## src/rtl/alu_operand_loader.sv

```systemverilog
// alu_operand_loader
//
// Builds one ALU operation (operand A, operand B, opcode) from six operand
// switches and four opcode switches. Each value is captured by pressing the
// load button. A clear button returns to an empty entry at any point.
//
// Configuration macro: LOADER_DEBOUNCE_EN
//   defined   - each synchronized button level must hold for DEBOUNCE_CYCLES
//               consecutive cycles before it is accepted
//   undefined - the accepted level is the synchronized level, and
//               DEBOUNCE_CYCLES has no effect
//
// Ports
//   clk        system clock, rising edge
//   rst_n      asynchronous active-low reset
//   sw         operand switches (raw)
//   op_sw      opcode switches (raw)
//   btn_load   load push-button (raw, asynchronous, active-high)
//   btn_clear  clear push-button (raw, asynchronous, active-high)
//   a, b       registered operands for the ALU
//   op_code    registered opcode for the ALU
//   valid      a/b/op_code together form a complete, legal operation
//   stage      current entry state (S_A/S_B/S_OP/S_RDY), drives status LEDs
//   op_err     one-cycle pulse when an opcode above 4'b1011 is rejected
module alu_operand_loader #(
  parameter int DEBOUNCE_CYCLES = 20000
) (
  input  logic       clk,
  input  logic       rst_n,
  input  logic [5:0] sw,
  input  logic [3:0] op_sw,
  input  logic       btn_load,
  input  logic       btn_clear,
  output logic [5:0] a,
  output logic [5:0] b,
  output logic [3:0] op_code,
  output logic       valid,
  output logic [1:0] stage,
  output logic       op_err
);

  localparam int         NUM_BTN   = 2;
  localparam int         BTN_LOAD  = 0;
  localparam int         BTN_CLEAR = 1;
  localparam logic [3:0] OP_MAX    = 4'b1011;

  typedef enum logic [1:0] {
    S_A   = 2'b00,
    S_B   = 2'b01,
    S_OP  = 2'b10,
    S_RDY = 2'b11
  } state_t;

  logic [NUM_BTN-1:0] btn_raw;
  logic [NUM_BTN-1:0] level;
  logic [NUM_BTN-1:0] press;
  logic [1:0]         fill_reg;

  assign btn_raw = {btn_clear, btn_load};

  // Shifts in ones after reset. Once fill_reg[1] is set, the synchronizers
  // hold real button samples instead of their reset zeros.
  always_ff @(posedge clk or negedge rst_n) begin
    if (!rst_n) begin
      fill_reg <= '0;
    end else begin
      fill_reg <= {fill_reg[0], 1'b1};
    end
  end

  generate
    if (DEBOUNCE_CYCLES < 1) begin : g_param_check
      $error("DEBOUNCE_CYCLES must be at least 1");
    end

    genvar gi;
    for (gi = 0; gi < NUM_BTN; gi++) begin : g_btn
      logic sync1_reg;
      logic sync2_reg;
      logic level_prev_reg;
      logic armed_reg;

`ifdef LOADER_DEBOUNCE_EN
      localparam int               CNT_W    = $clog2(DEBOUNCE_CYCLES + 1);
      localparam logic [CNT_W-1:0] CNT_LAST = CNT_W'(DEBOUNCE_CYCLES - 1);

      logic [CNT_W-1:0] cnt_reg;
      logic             accepted_reg;

      // The level is accepted on the DEBOUNCE_CYCLES-th consecutive cycle
      // of disagreement. Any cycle of agreement restarts the count.
      always_ff @(posedge clk or negedge rst_n) begin
        if (!rst_n) begin
          cnt_reg      <= '0;
          accepted_reg <= 1'b0;
        end else if (sync2_reg == accepted_reg) begin
          cnt_reg <= '0;
        end else if (cnt_reg == CNT_LAST) begin
          accepted_reg <= sync2_reg;
          cnt_reg      <= '0;
        end else begin
          cnt_reg <= cnt_reg + 1'b1;
        end
      end

      assign level[gi] = accepted_reg;
`else
      assign level[gi] = sync2_reg;
`endif

      // A button is armed only after it has been seen released following
      // reset. This stops a button held through reset from producing a press.
      always_ff @(posedge clk or negedge rst_n) begin
        if (!rst_n) begin
          sync1_reg      <= 1'b0;
          sync2_reg      <= 1'b0;
          level_prev_reg <= 1'b0;
          armed_reg      <= 1'b0;
        end else begin
          sync1_reg      <= btn_raw[gi];
          sync2_reg      <= sync1_reg;
          level_prev_reg <= level[gi];
          if (fill_reg[1] && !sync2_reg) begin
            armed_reg <= 1'b1;
          end
        end
      end

      assign press[gi] = level[gi] & ~level_prev_reg & armed_reg;
    end
  endgenerate

  // Entry FSM together with its operand and opcode registers.
  state_t     state_reg, state_next;
  logic [5:0] a_reg, a_next;
  logic [5:0] b_reg, b_next;
  logic [3:0] op_reg, op_next;
  logic       valid_reg, valid_next;
  logic       op_err_reg, op_err_next;
  logic       load_ev;
  logic       clear_ev;

  assign load_ev  = press[BTN_LOAD];
  assign clear_ev = press[BTN_CLEAR];

  always_ff @(posedge clk or negedge rst_n) begin
    if (!rst_n) begin
      state_reg  <= S_A;
      a_reg      <= '0;
      b_reg      <= '0;
      op_reg     <= '0;
      valid_reg  <= 1'b0;
      op_err_reg <= 1'b0;
    end else begin
      state_reg  <= state_next;
      a_reg      <= a_next;
      b_reg      <= b_next;
      op_reg     <= op_next;
      valid_reg  <= valid_next;
      op_err_reg <= op_err_next;
    end
  end

  always_comb begin
    state_next  = state_reg;
    a_next      = a_reg;
    b_next      = b_reg;
    op_next     = op_reg;
    valid_next  = valid_reg;
    op_err_next = 1'b0;
    // A clear always wins. A load in the same cycle is dropped.
    if (clear_ev) begin
      state_next = S_A;
      a_next     = '0;
      b_next     = '0;
      op_next    = '0;
      valid_next = 1'b0;
    end else if (load_ev) begin
      unique case (state_reg)
        S_A: begin
          a_next     = sw;
          state_next = S_B;
        end
        S_B: begin
          b_next     = sw;
          state_next = S_OP;
        end
        S_OP: begin
          if (op_sw <= OP_MAX) begin
            op_next    = op_sw;
            valid_next = 1'b1;
            state_next = S_RDY;
          end else begin
            op_err_next = 1'b1;
          end
        end
        S_RDY: begin
          // A load here starts a new entry, with A already captured.
          a_next     = sw;
          valid_next = 1'b0;
          state_next = S_B;
        end
        default: state_next = S_A;
      endcase
    end
  end

  assign a       = a_reg;
  assign b       = b_reg;
  assign op_code = op_reg;
  assign valid   = valid_reg;
  assign stage   = state_reg;
  assign op_err  = op_err_reg;

endmodule
```

## config.mk

```make
export PLATFORM = ihp-sg13g2
export DESIGN_NAME = alu_operand_loader
export DESIGN_NICKNAME = d
export VERILOG_FILES = /design/src/rtl/alu_operand_loader.sv
export SDC_FILE = /design/constraint.sdc
export NUM_CORES = 1
export LEC_CHECK = 0
export ABC_CLOCK_PERIOD_IN_PS = 900
export BUFFER_PORTS_ARGS = -buffer_cell sg13g2_buf_2
export CORE_MARGIN = 17
export CORE_UTILIZATION = 47
export CTS_CLUSTER_DIAMETER = 120
export DETAILED_ROUTE_END_ITERATION = 7
export MAX_ROUTING_LAYER = Metal4
export PLACE_DENSITY = 0.8
export SLEW_MARGIN = 20
export SYNTH_ARGS = -nofsm -noshare
export SYNTH_HDL_FRONTEND = slang
export SYNTH_SLANG_ARGS = --single-unit
```

## constraint.sdc

```tcl
create_clock -name clk -period 0.9 [get_ports clk]
set_input_delay 0.18 -clock clk [delete_from_list [all_inputs] [get_ports clk]]
set_output_delay 0.18 -clock clk [all_outputs]
set_load 0.01 [all_outputs]
```

=== Word-level counts from Yosys, hierarchy flattened ===
Index checks and enable logic that the tools add are counted.

* Register bits: 30
* Output and inout bits: 20
* Word-level logic and storage cells: 65

* $lt $le $gt $ge: 1
* Eq/ne operators: 4
* Mux-type cells: 22
* Bitwise logic cells: 6
* Reduce and logical (&&, ||, !) cells: 17

{| class="wikitable"
|+ Operators by type and width
! cell !! count
|-
| 6-bit 2-to-1 mux || 6
|-
| 4-bit 2-to-1 mux || 4
|-
| 2-bit nonzero test || 5
|-
| 1-bit 2-to-1 mux || 7
|-
| 2-bit 2-to-1 mux || 3
|-
| 2-bit one-hot mux with 3 select lines || 1
|-
| 2-bit AND reduction || 3
|-
| 3-bit AND reduction || 2
|-
| 1-bit AND || 4
|-
| 2-bit equality test (second input constant) || 2
|-
| 4-bit <= comparator (second input constant) || 1
|-
| 3-bit inequality test (second input constant) || 1
|-
| 3-bit nonzero test || 1
|-
| 2-bit by 1-bit equality test with 1-bit output (second input constant) || 1
|-
| 1-bit logical AND || 2
|-
| 1-bit zero test || 2
|-
| 2-bit zero test || 1
|-
| 1-bit inverter || 2
|-
| 1-bit one-hot mux with 2 select lines || 1
|-
| 2-bit OR reduction || 1
|}

=== Depth between registers and ports, before layout ===
Gate-level depths: netlist (run 1).

* Depth after elaboration: 5
* Gate-level depth with buffers: 5

=== Worst setup path after synthesis (run 1) ===
OpenSTA, ideal clock, no wires.

* Path kind: reg2reg
* Start: reg g_btn[0].sync2_reg
* End: reg a_reg[3] (netlist: a[3])
* Setup time: 122 ps
* Arrival time: 760 ps
* Data required time: 778 ps
* Path slack: 18 ps
* Stages on the path, launching flop included: 5
* Period minus slack after synthesis: 882 ps
* Path through: dfrbpq_1 nand3b_1 buf_4 nor3_2 mux2_1

* Longest elaborated chain between the ends: 4

{| class="wikitable"
|+ Ends and longest elaborated chain
! what !! line !! source
|-
| from (decl) || 79 || <nowiki>logic sync2_reg;</nowiki>
|-
| from (signal assigned) || 121 || <nowiki>sync2_reg <= sync1_reg;</nowiki>
|-
| 1-bit AND (2 in series) || 129 || <nowiki>assign press[gi] = level[gi] & ~level_prev_reg & armed_reg;</nowiki>
|-
| 2-bit nonzero test (no source line) || - ||
|-
| 2-bit AND reduction (no source line) || - ||
|-
| to (signal assigned) || 156 || <nowiki>a_reg <= a_next;</nowiki>
|-
| to (decl) || 135 || <nowiki>logic [5:0] a_reg, a_next;</nowiki>
|}

Every way passes these cells.
A chain may end at the register's enable or synchronous reset.

=== Worst setup path after layout (run 1) ===
* Start: reg g_btn[0].armed_reg
* End: reg valid_reg (netlist: valid)

* Longest elaborated chain between the ends: 3

{| class="wikitable"
|+ Ends and longest elaborated chain
! what !! line !! source
|-
| from (decl) || 81 || <nowiki>logic armed_reg;</nowiki>
|-
| from (signal assigned) || 118 || <nowiki>armed_reg <= 1'b0;</nowiki>
|-
| from (signal assigned) || 124 || <nowiki>armed_reg <= 1'b1;</nowiki>
|-
| 1-bit AND || 129 ||
|-
| 2-bit nonzero test (no source line) || - ||
|-
| 3-bit AND reduction (no source line) || - ||
|-
| to (signal assigned) || 159 || <nowiki>valid_reg <= valid_next;</nowiki>
|-
| to (decl) || 138 || <nowiki>logic valid_reg, valid_next;</nowiki>
|}

Every way passes these cells.

==> impl.org, run 1 <==
** Status
- The flow ran to the end, and the final reports show no timing, DRC or antenna violations.

** Worst setup path
- STA classifies the critical path endpoint as a flip-flop.
- Across all register-to-register paths, the minimum setup slack is 0.02 ns.
- For the worst flop-to-flop path, the logic depth is 5.
- Reg-to-reg endpoint :: valid
- STA puts the critical path data required time at 0.97 ns.
- CP arrival :: 0.96 ns
- Type of the worst setup path :: flip-flop to flip-flop
- In this run the worst path has a maximum fanout of 7.
- Element type at the critical path start :: flip-flop
- In this run the critical register-to-register path is launched from g_btn[0].armed_reg.

** Timing
- Setup violations remaining at the end of the flow were counted as 0.
- The final-report max-slew violation count came to 0.
- Max Fclk :: 1.131 GHz
- Shortest clock period the worst path allows after layout :: 0.8845 ns
- Final WS setup :: 0.01553 ns
- Max-fanout violation count :: 0
- Final number of hold-violating endpoints :: 0
- Post-Route Skew :: 0.003226 ns
- For the pin with the worst max-slew slack, the measured transition is 0.1978 ns.
- Remaining max-slew budget at the tightest pin :: 0.9211
- Setup repair after global routing could not meet its margin everywhere.
- Dividing the final minimum period by the clock period gives 0.9827.

** Drt
- Routed Metal4 length :: 180 µm
- Pre-Repair DR Iteration Count :: 4
- Routed wirelength normalized by instance count :: 24.40 µm
- Routed Metal2 length :: 2.309 mm
- After detailed routing, the number of remaining DRC violations is 0.
- Drt initial violations :: 50
- Sum of routed wire length over all layers :: 4.100 mm
- Total number of vias :: 929
- Via density per instance :: 5.530
- The detail route stage leaves a number of antenna-violating nets equal to 0.
- WL Metal3 :: 1.611 mm

** Clock tree
- Latest clock arrival within the worst-skew pair :: 0.21 ns
- In this run the deepest clock path goes through 2 buffers.
- In this run, CTS created clock tree buffers numbering 9.
- TritonCTS built the clock tree.
- The H-tree generated during clock tree synthesis spans 3 levels.
- Clock slew at the register clock pins of the worst setup and hold paths :: 0.04 ns
- The root buffer cell chosen for the clock tree is sg13g2_buf_4.
- # clock sinks :: 30
- Buffers inserted to repair hold after CTS numbered 0.

** Layout
- Share of cells above drive strength 1 :: 0.3690
- Count of filler cells inserted in the layout :: 235
- Leaving out fill and tap cells, the most frequent cells in the layout are sg13g2_buf_2, sg13g2_dfrbpq_1, sg13g2_and2_1, sg13g2_mux2_1.
- Final design area excluding fillers :: 2976 µm²
- The number of antenna diodes in the final layout is 0.
- Final cell count without fillers :: 168
- Layout-stage area growth over the synthesis result :: 28.33%
- Leaving out fill and tap cells, the most frequent cell in the layout is sg13g2_buf_2.
- In the final design database the tool counted 182 nets.

** Logic synthesis
- Synthesis produced a netlist whose cell count is 107.
- Syn nets :: 121
- Ys Warns :: 1
- The share of the Yosys chip area taken by registers is 0.6338.
- In this run the cell area of the synthesized design comes to 2319 µm².
- Synthesis inferred 30 register bits.
- A synthesized cell averages 21.67 µm².
- In this run, distinct cell masters in the synthesized netlist total 20.

** Floorplanning
- Row generation in the floorplan step produced 18 rows.
- The flow inserted 0 tap cells.
- Starting Density :: 0.4897
- Die footprint :: 10870 µm²
- The floorplan step set the die width to 104.2 µm.
- During I/O placement, the number of pins put on the boundary was 34.
- Core area :: 4736 µm²
- Die Y :: 104.2 µm

** Worst hold path
- Worst Hold End :: g_btn[1].sync1_reg
- Launch instance of the worst min-delay path :: btn_clear
- Worst hold path class :: input port to flip-flop
- Along the worst hold path, the cell count comes to 1.

** Job
- The tool flagged a number of max-cap violations equal to 0.

** Place
- Total of buffers placed on input and output ports :: 33
- Count of placed standard cells including taps :: 151
- Area post-placement :: 2727 µm²
- At the end of routability-driven placement, the weighted congestion stood at 0.6072.
- HPWL reported at the end of detailed placement :: 3.164 mm
- Pre-CTS worst setup slack :: -0.06906 ns

** Power and ir drop
- Maximum resistive drop on vdd :: 11480 µV
- Static leakage :: 130.7 nW
- Areal power density over the cells :: 1033 nW/µm²

** Global routing
- Entering global routing, the biggest net connects 9 pins.
- Antenna violations before repair :: 0
- Vias in the first global route :: 1006
- Aggregate global-route resource usage :: 0.08042
- The total overflow left after global routing is 0.
- Global-route wire length before repair :: 6.616 mm
[Yosys cell counts]
library cell	number	area (µm²)
sg13g2_dfrbpq_1	30	1470
sg13g2_and2_1	23	208.7
sg13g2_mux2_1	14	254.0
sg13g2_inv_1	10	54.43
sg13g2_a221oi_1	4	58.06
sg13g2_nand3b_1	4	50.80
sg13g2_a21o_1	3	38.10
sg13g2_buf_1	3	21.77
sg13g2_nor3_1	3	27.22
sg13g2_nand2b_1	2	18.14
sg13g2_nor2b_1	2	18.14
sg13g2_a21oi_1	1	9.072
sg13g2_and3_1	1	12.70
sg13g2_buf_2	1	9.072
sg13g2_buf_4	1	14.52
sg13g2_nor2_1	1	7.258
sg13g2_nor3_2	1	16.33
sg13g2_o21ai_1	1	9.072
sg13g2_or3_2	1	14.52
sg13g2_tiehi	1	7.258
[metrics by stage]
step / power, mW / utilization / hold slack, ns / TNS (ns)
final: 3.075 / 0.6284 / 0.05613 / 0
after global routing: 3.194 / 0.6284 / 0.03844 / -0.1657
after CTS: 3.071 / 0.6103 / 0.04676 / 0
after detailed placement: 2.400 / 0.5759 / 0.1856 / -0.3025
after global placement: 2.382 / 0.5759 / 0.1857 / 0
after floorplan: 2.207 / - / 0.1836 / 0
[critical path: stages, from the launching register on]
cell and delay (ns):
sg13g2_dfrbpq_1 0.19, sg13g2_nand3b_1 0.09, sg13g2_buf_4 0.10, sg13g2_buf_8 0.08, sg13g2_or3_2 0.16, sg13g2_a221oi_1 0.13
[worst max path at each step]
stage / startpoint / end / slack [ns] / cells after the start
finish: g_btn[0].armed_reg / valid / 0.02 / 5
global route: g_btn[0].sync2_reg / valid / -0.04 / 5
CTS: g_btn[1].armed_reg / b[0] / 0.0006 / 5
detailed placement: g_btn[0].sync2_reg / valid / -0.07 / 4
global placement: g_btn[0].armed_reg / valid / 0.005 / 4
floorplan: g_btn[0].sync2_reg / a[3] / 0.02 / 4
[metal layers]
layer,track usage,share of wire,vias up
Metal2,0.1616,0.56,406
Metal4,0,0.044,0
Metal1,-,-,498
Metal3,0.07985,0.39,25
Metal5,-,0,-
[cells by family after synthesis]
logic type | count (synthesis) | share of synthesized area
buffers and inverters | 15 | 0.04304
other | 1 | 0.003130
AO/OA/AOI/OAI | 9 | 0.04930
flip-flops | 30 | 0.6338
AND/OR/NAND/NOR | 38 | 0.1612
multiplexers | 14 | 0.1095
[final cells by class]
cell class | count | area [µm²] | share of cell area
repair buffers | 55 | 540.7 | 0.1817
multi-input cells | 61 | 756.6 | 0.2543
clock buffers | 9 | 130.6 | 0.04390
tie cells | 1 | 7.258 | 0.002439
clock inverters | 2 | 10.89 | 0.003659
flip-flops and latches | 30 | 1475 | 0.4957
inverters | 10 | 54.43 | 0.01829
[repair_timing]
item,in CTS,in global routing
resized for setup,0,12
setup endpoints to repair,14,19
pin swaps,1,9
cloned,0,0
setup buffers,2,4
[where the power goes]
part           total (mW)  switching, mW  internal, mW
clock               0.669          0.297         0.371
combinational       0.400          0.173         0.227
sequential           2.01         0.0508          1.95
Note: power is estimated with default switching activity, not from simulation.
==> run 2: changes to the inputs <==
- CORE_UTILIZATION: 47 -> 40
- PLACE_DENSITY: 0.8 -> 0.7
==> run 2 against run 1 <==
Compared with the run above: the run now ends with setup timing unresolved; non-clock buffer count increased by 1; sequential share of layout area increased by 0.21 points; worst setup slack got worse by 0.016 ns.
==> impl.org, run 2 (synthesis results as in run 1) <==
** Timing
- The total setup violations reported at the end of the flow came to 1 (+1).
- Transition time of the tightest slew-check pin :: 0.3085 ns (+0.1107 ns)
- Max-fanout violation count :: 0 (unchanged)
- The final worst-path setup slack is -0.00007117 ns (-0.01560 ns).
- The final hold violation count was 0 (unchanged).
- The share of the cycle needed by the critical path after routing was 1.000 (+0.01734).
- The setup skew after layout came to 0.004165 ns (+0.0009391 ns).
- Setup repair after global routing could not meet its margin everywhere.
- Worst hold-check slack :: 0.05352 ns (-0.002615 ns)
- The worst slew margin relative to its limit is 0.8770 (-0.04417).
- Final number of max-transition violations :: 0 (unchanged)
- The top achievable clock speed was 1.111 GHz (-1.7%).
- Shortest clock period the worst path allows after layout :: 0.9001 ns (+0.01560 ns)
- Total Neg Setup Slack :: -0.00007117 ns (-0.00007117 ns)

** Global routing
- Pin count of the biggest net entering global routing :: 9 (unchanged)
- The via count of the first global-routing pass is 982 (-2.4%).
- The total global routing track utilization was 0.06756 (-0.01285).
- Global-route wire length before repair :: 6.199 mm (-6.3%)
- The residual overflow from global routing came to 0 (unchanged).
- Antenna violations before repair :: 0 (unchanged)

** Place
- The number of placed instances, taps included was 150 (-0.66%).
- The placed standard-cell area is 2723 µm² (-0.13%).
- The detailed-placement wirelength estimate was 3.005 mm (-5.0%).
- The total of buffers placed on input and output ports came to 33 (unchanged).
- Final weighted congestion in routability-driven placement :: 0.5843 (-3.8%)

** Floorplanning
- The vertical die dimension was 110.1 µm (+5.7%).
- Die footprint :: 12130 µm² (+12%)
- Tapcell Cnt :: 0 (unchanged)
- Count of standard-cell rows :: 19 (+1)
- Die X :: 110.1 µm (+5.7%)
- Starting Density :: 0.4257 (-0.06394)
- The I/O pin count came to 34 (unchanged).
- The core region area was 5447 µm² (+15%).

** Clock tree
- Clock slew at the register clock pins of the worst setup and hold paths :: 0.03 ns (about the same)
- Number of buffers created by CTS :: 9 (unchanged)
- The clock insertion delay at the later pin of the skew report came to 0.21 ns (about the same).
- Number of buffers on the longest clock path :: 2 (unchanged)
- Master cell of the clock root buffer :: sg13g2_buf_4
- # clock sinks :: 30 (unchanged)
- CTS tree :: done
- CTS H-Tree Depth :: 3 (unchanged)

** Power and ir drop
- The largest voltage drop on the vdd net came to 4401 µV (-62%).
- The power per cell area was 1037 nW/µm² (+0.39%).
- The static leakage was 172.6 nW (+32%).

** Worst setup path
- The worst reg-to-reg setup slack was -0.00007 ns (-0.02 ns).
- Maximum fanout encountered on the critical timing path :: 6 (-1)
- Critical path endpoint category :: flip-flop
- CP arrival :: 1.00 ns (+0.04 ns)
- Type of the worst setup path :: flip-flop to flip-flop
- STA classifies the critical path startpoint as a flip-flop.
- The number of cells traversed by the worst register-to-register path was 5 (unchanged).
- The worst register-to-register path begins at g_btn[0].sync2_reg.
- The required time at the worst-slack endpoint is 1.00 ns (+0.03 ns).
- The endpoint identified for the worst register-to-register timing path is a[1].

** Layout
- Number of nets in the finished design :: 183 (+0.55%)
- N_diodes :: 0 (unchanged)
- Compared with the post-synthesis result, the final layout area differs by 27.46%.
- The core utilization of the finished layout is 0.5426 (-0.08571).
- The fraction of layout instances using a drive strength above 1 was 0.3432 (-0.02585).
- Final cell count without fillers :: 169 (+0.60%)
- The final design area excluding fillers is 2956 µm² (-0.67%).
- In the layout the commonest cells are sg13g2_buf_2, sg13g2_dfrbpq_1, sg13g2_and2_1, sg13g2_buf_1, sg13g2_mux2_1.
- Most common library cell in the layout ignoring fill and taps :: sg13g2_buf_2

** Worst hold path
- Worst Hold End :: g_btn[1].sync1_reg
- Number of cells on the worst hold path :: 1 (unchanged)
- Worst hold path class :: input port to flip-flop
- Launch instance of the worst min-delay path :: btn_clear

** Drt
- Pre-Repair DR Iteration Count :: 4 (unchanged)
- Routed Metal2 length :: 2.167 mm (-6.1%)
- Via density per instance :: 5.473 (-1.0%)
- The total wire length after detailed routing came to 4.003 mm (-2.4%).
- Routed Metal4 length :: 76 µm (-58%)
- Total number of vias :: 925 (-0.43%)
- Remaining antenna violation count after routing :: 0 (unchanged)
- DRC errors left :: 0 (unchanged)
- The number of DRC violations after detailed-routing iteration 0 came to 44 (-12%).
- The routed wire length per instance was 23.69 µm (-2.9%).
- WL Metal3 :: 1.760 mm (+9.2%)

** Job
- Max-cap check violation count :: 0 (unchanged)

** Status
- Failing checks :: setup timing
- The run finished, with violations left.
==> run 2: changes by cell type in the layout (fill, tap and decap cells not counted), moves of 2 or more <==
cell             change
sg13g2_buf_4         -2
sg13g2_dfrbpq_2      -2
sg13g2_buf_1         +5
sg13g2_dfrbpq_1      +2
==> run 2: timing repair <==
item	4_1_cts	5_1_grt
setup endpoints to repair	18	19
hold buffers	0	0
setup buffers	2	6
pin swaps	2	4
gates resized for setup	1	8
==> run 2: routing by layer <==
metal   track usage  vias up  part of all wire
Metal3      0.07425       14              0.44
Metal5            -        -                 0
Metal4            0        0             0.019
Metal1            -      504                 -
Metal2       0.1262      407              0.54
==> run 2: worst max path at each step <==
stage	startpoint	end	slack [ns]
after floorplan	g_btn[0].sync2_reg	a[3]	0.02
after global placement	g_btn[0].sync2_reg	valid	-0.03
after detailed placement	g_btn[0].sync2_reg	valid	-0.08
after CTS	g_btn[0].sync2_reg	a[1]	0.006
after global routing	g_btn[0].sync2_reg	a[5]	-0.05
final	g_btn[0].sync2_reg	a[1]	-0.00007
==> run 2: stage by stage <==
step / total power [mW] / setup slack, ns
2_1_floorplan: 2.207 / 0.01797
3_3_place_gp: 2.386 / -0.02642
3_5_place_dp: 2.396 / -0.07651
4_1_cts: 3.075 / 0.005991
5_1_grt: 3.194 / -0.04956
6_report: 3.066 / -0.00007117
==> run 2: power breakdown <==
group	total, mW	switching (mW)	internal (mW)
registers	2.00	0.0496	1.95
logic	0.393	0.172	0.221
clock network	0.671	0.300	0.371
total	3.07	0.521	2.54
==> run 2: worst max-delay path, stage by stage (launching register included) <==
cell	delay, ns
sg13g2_dfrbpq_2	0.19
sg13g2_nand3b_1	0.10
sg13g2_buf_2	0.12
sg13g2_nor3_2	0.10
sg13g2_buf_8	0.11
sg13g2_mux2_1	0.15
==> run 2: layout make-up <==
cell class | count | area, µm²
fill | 308 | 2491
timing repair buffer | 56 | 515.3
tie | 1 | 7.258
clock buffer | 9 | 130.6
clock inverter | 2 | 10.89
sequential | 30 | 1471
inverter | 10 | 54.43
multi-input combinational | 61 | 765.7
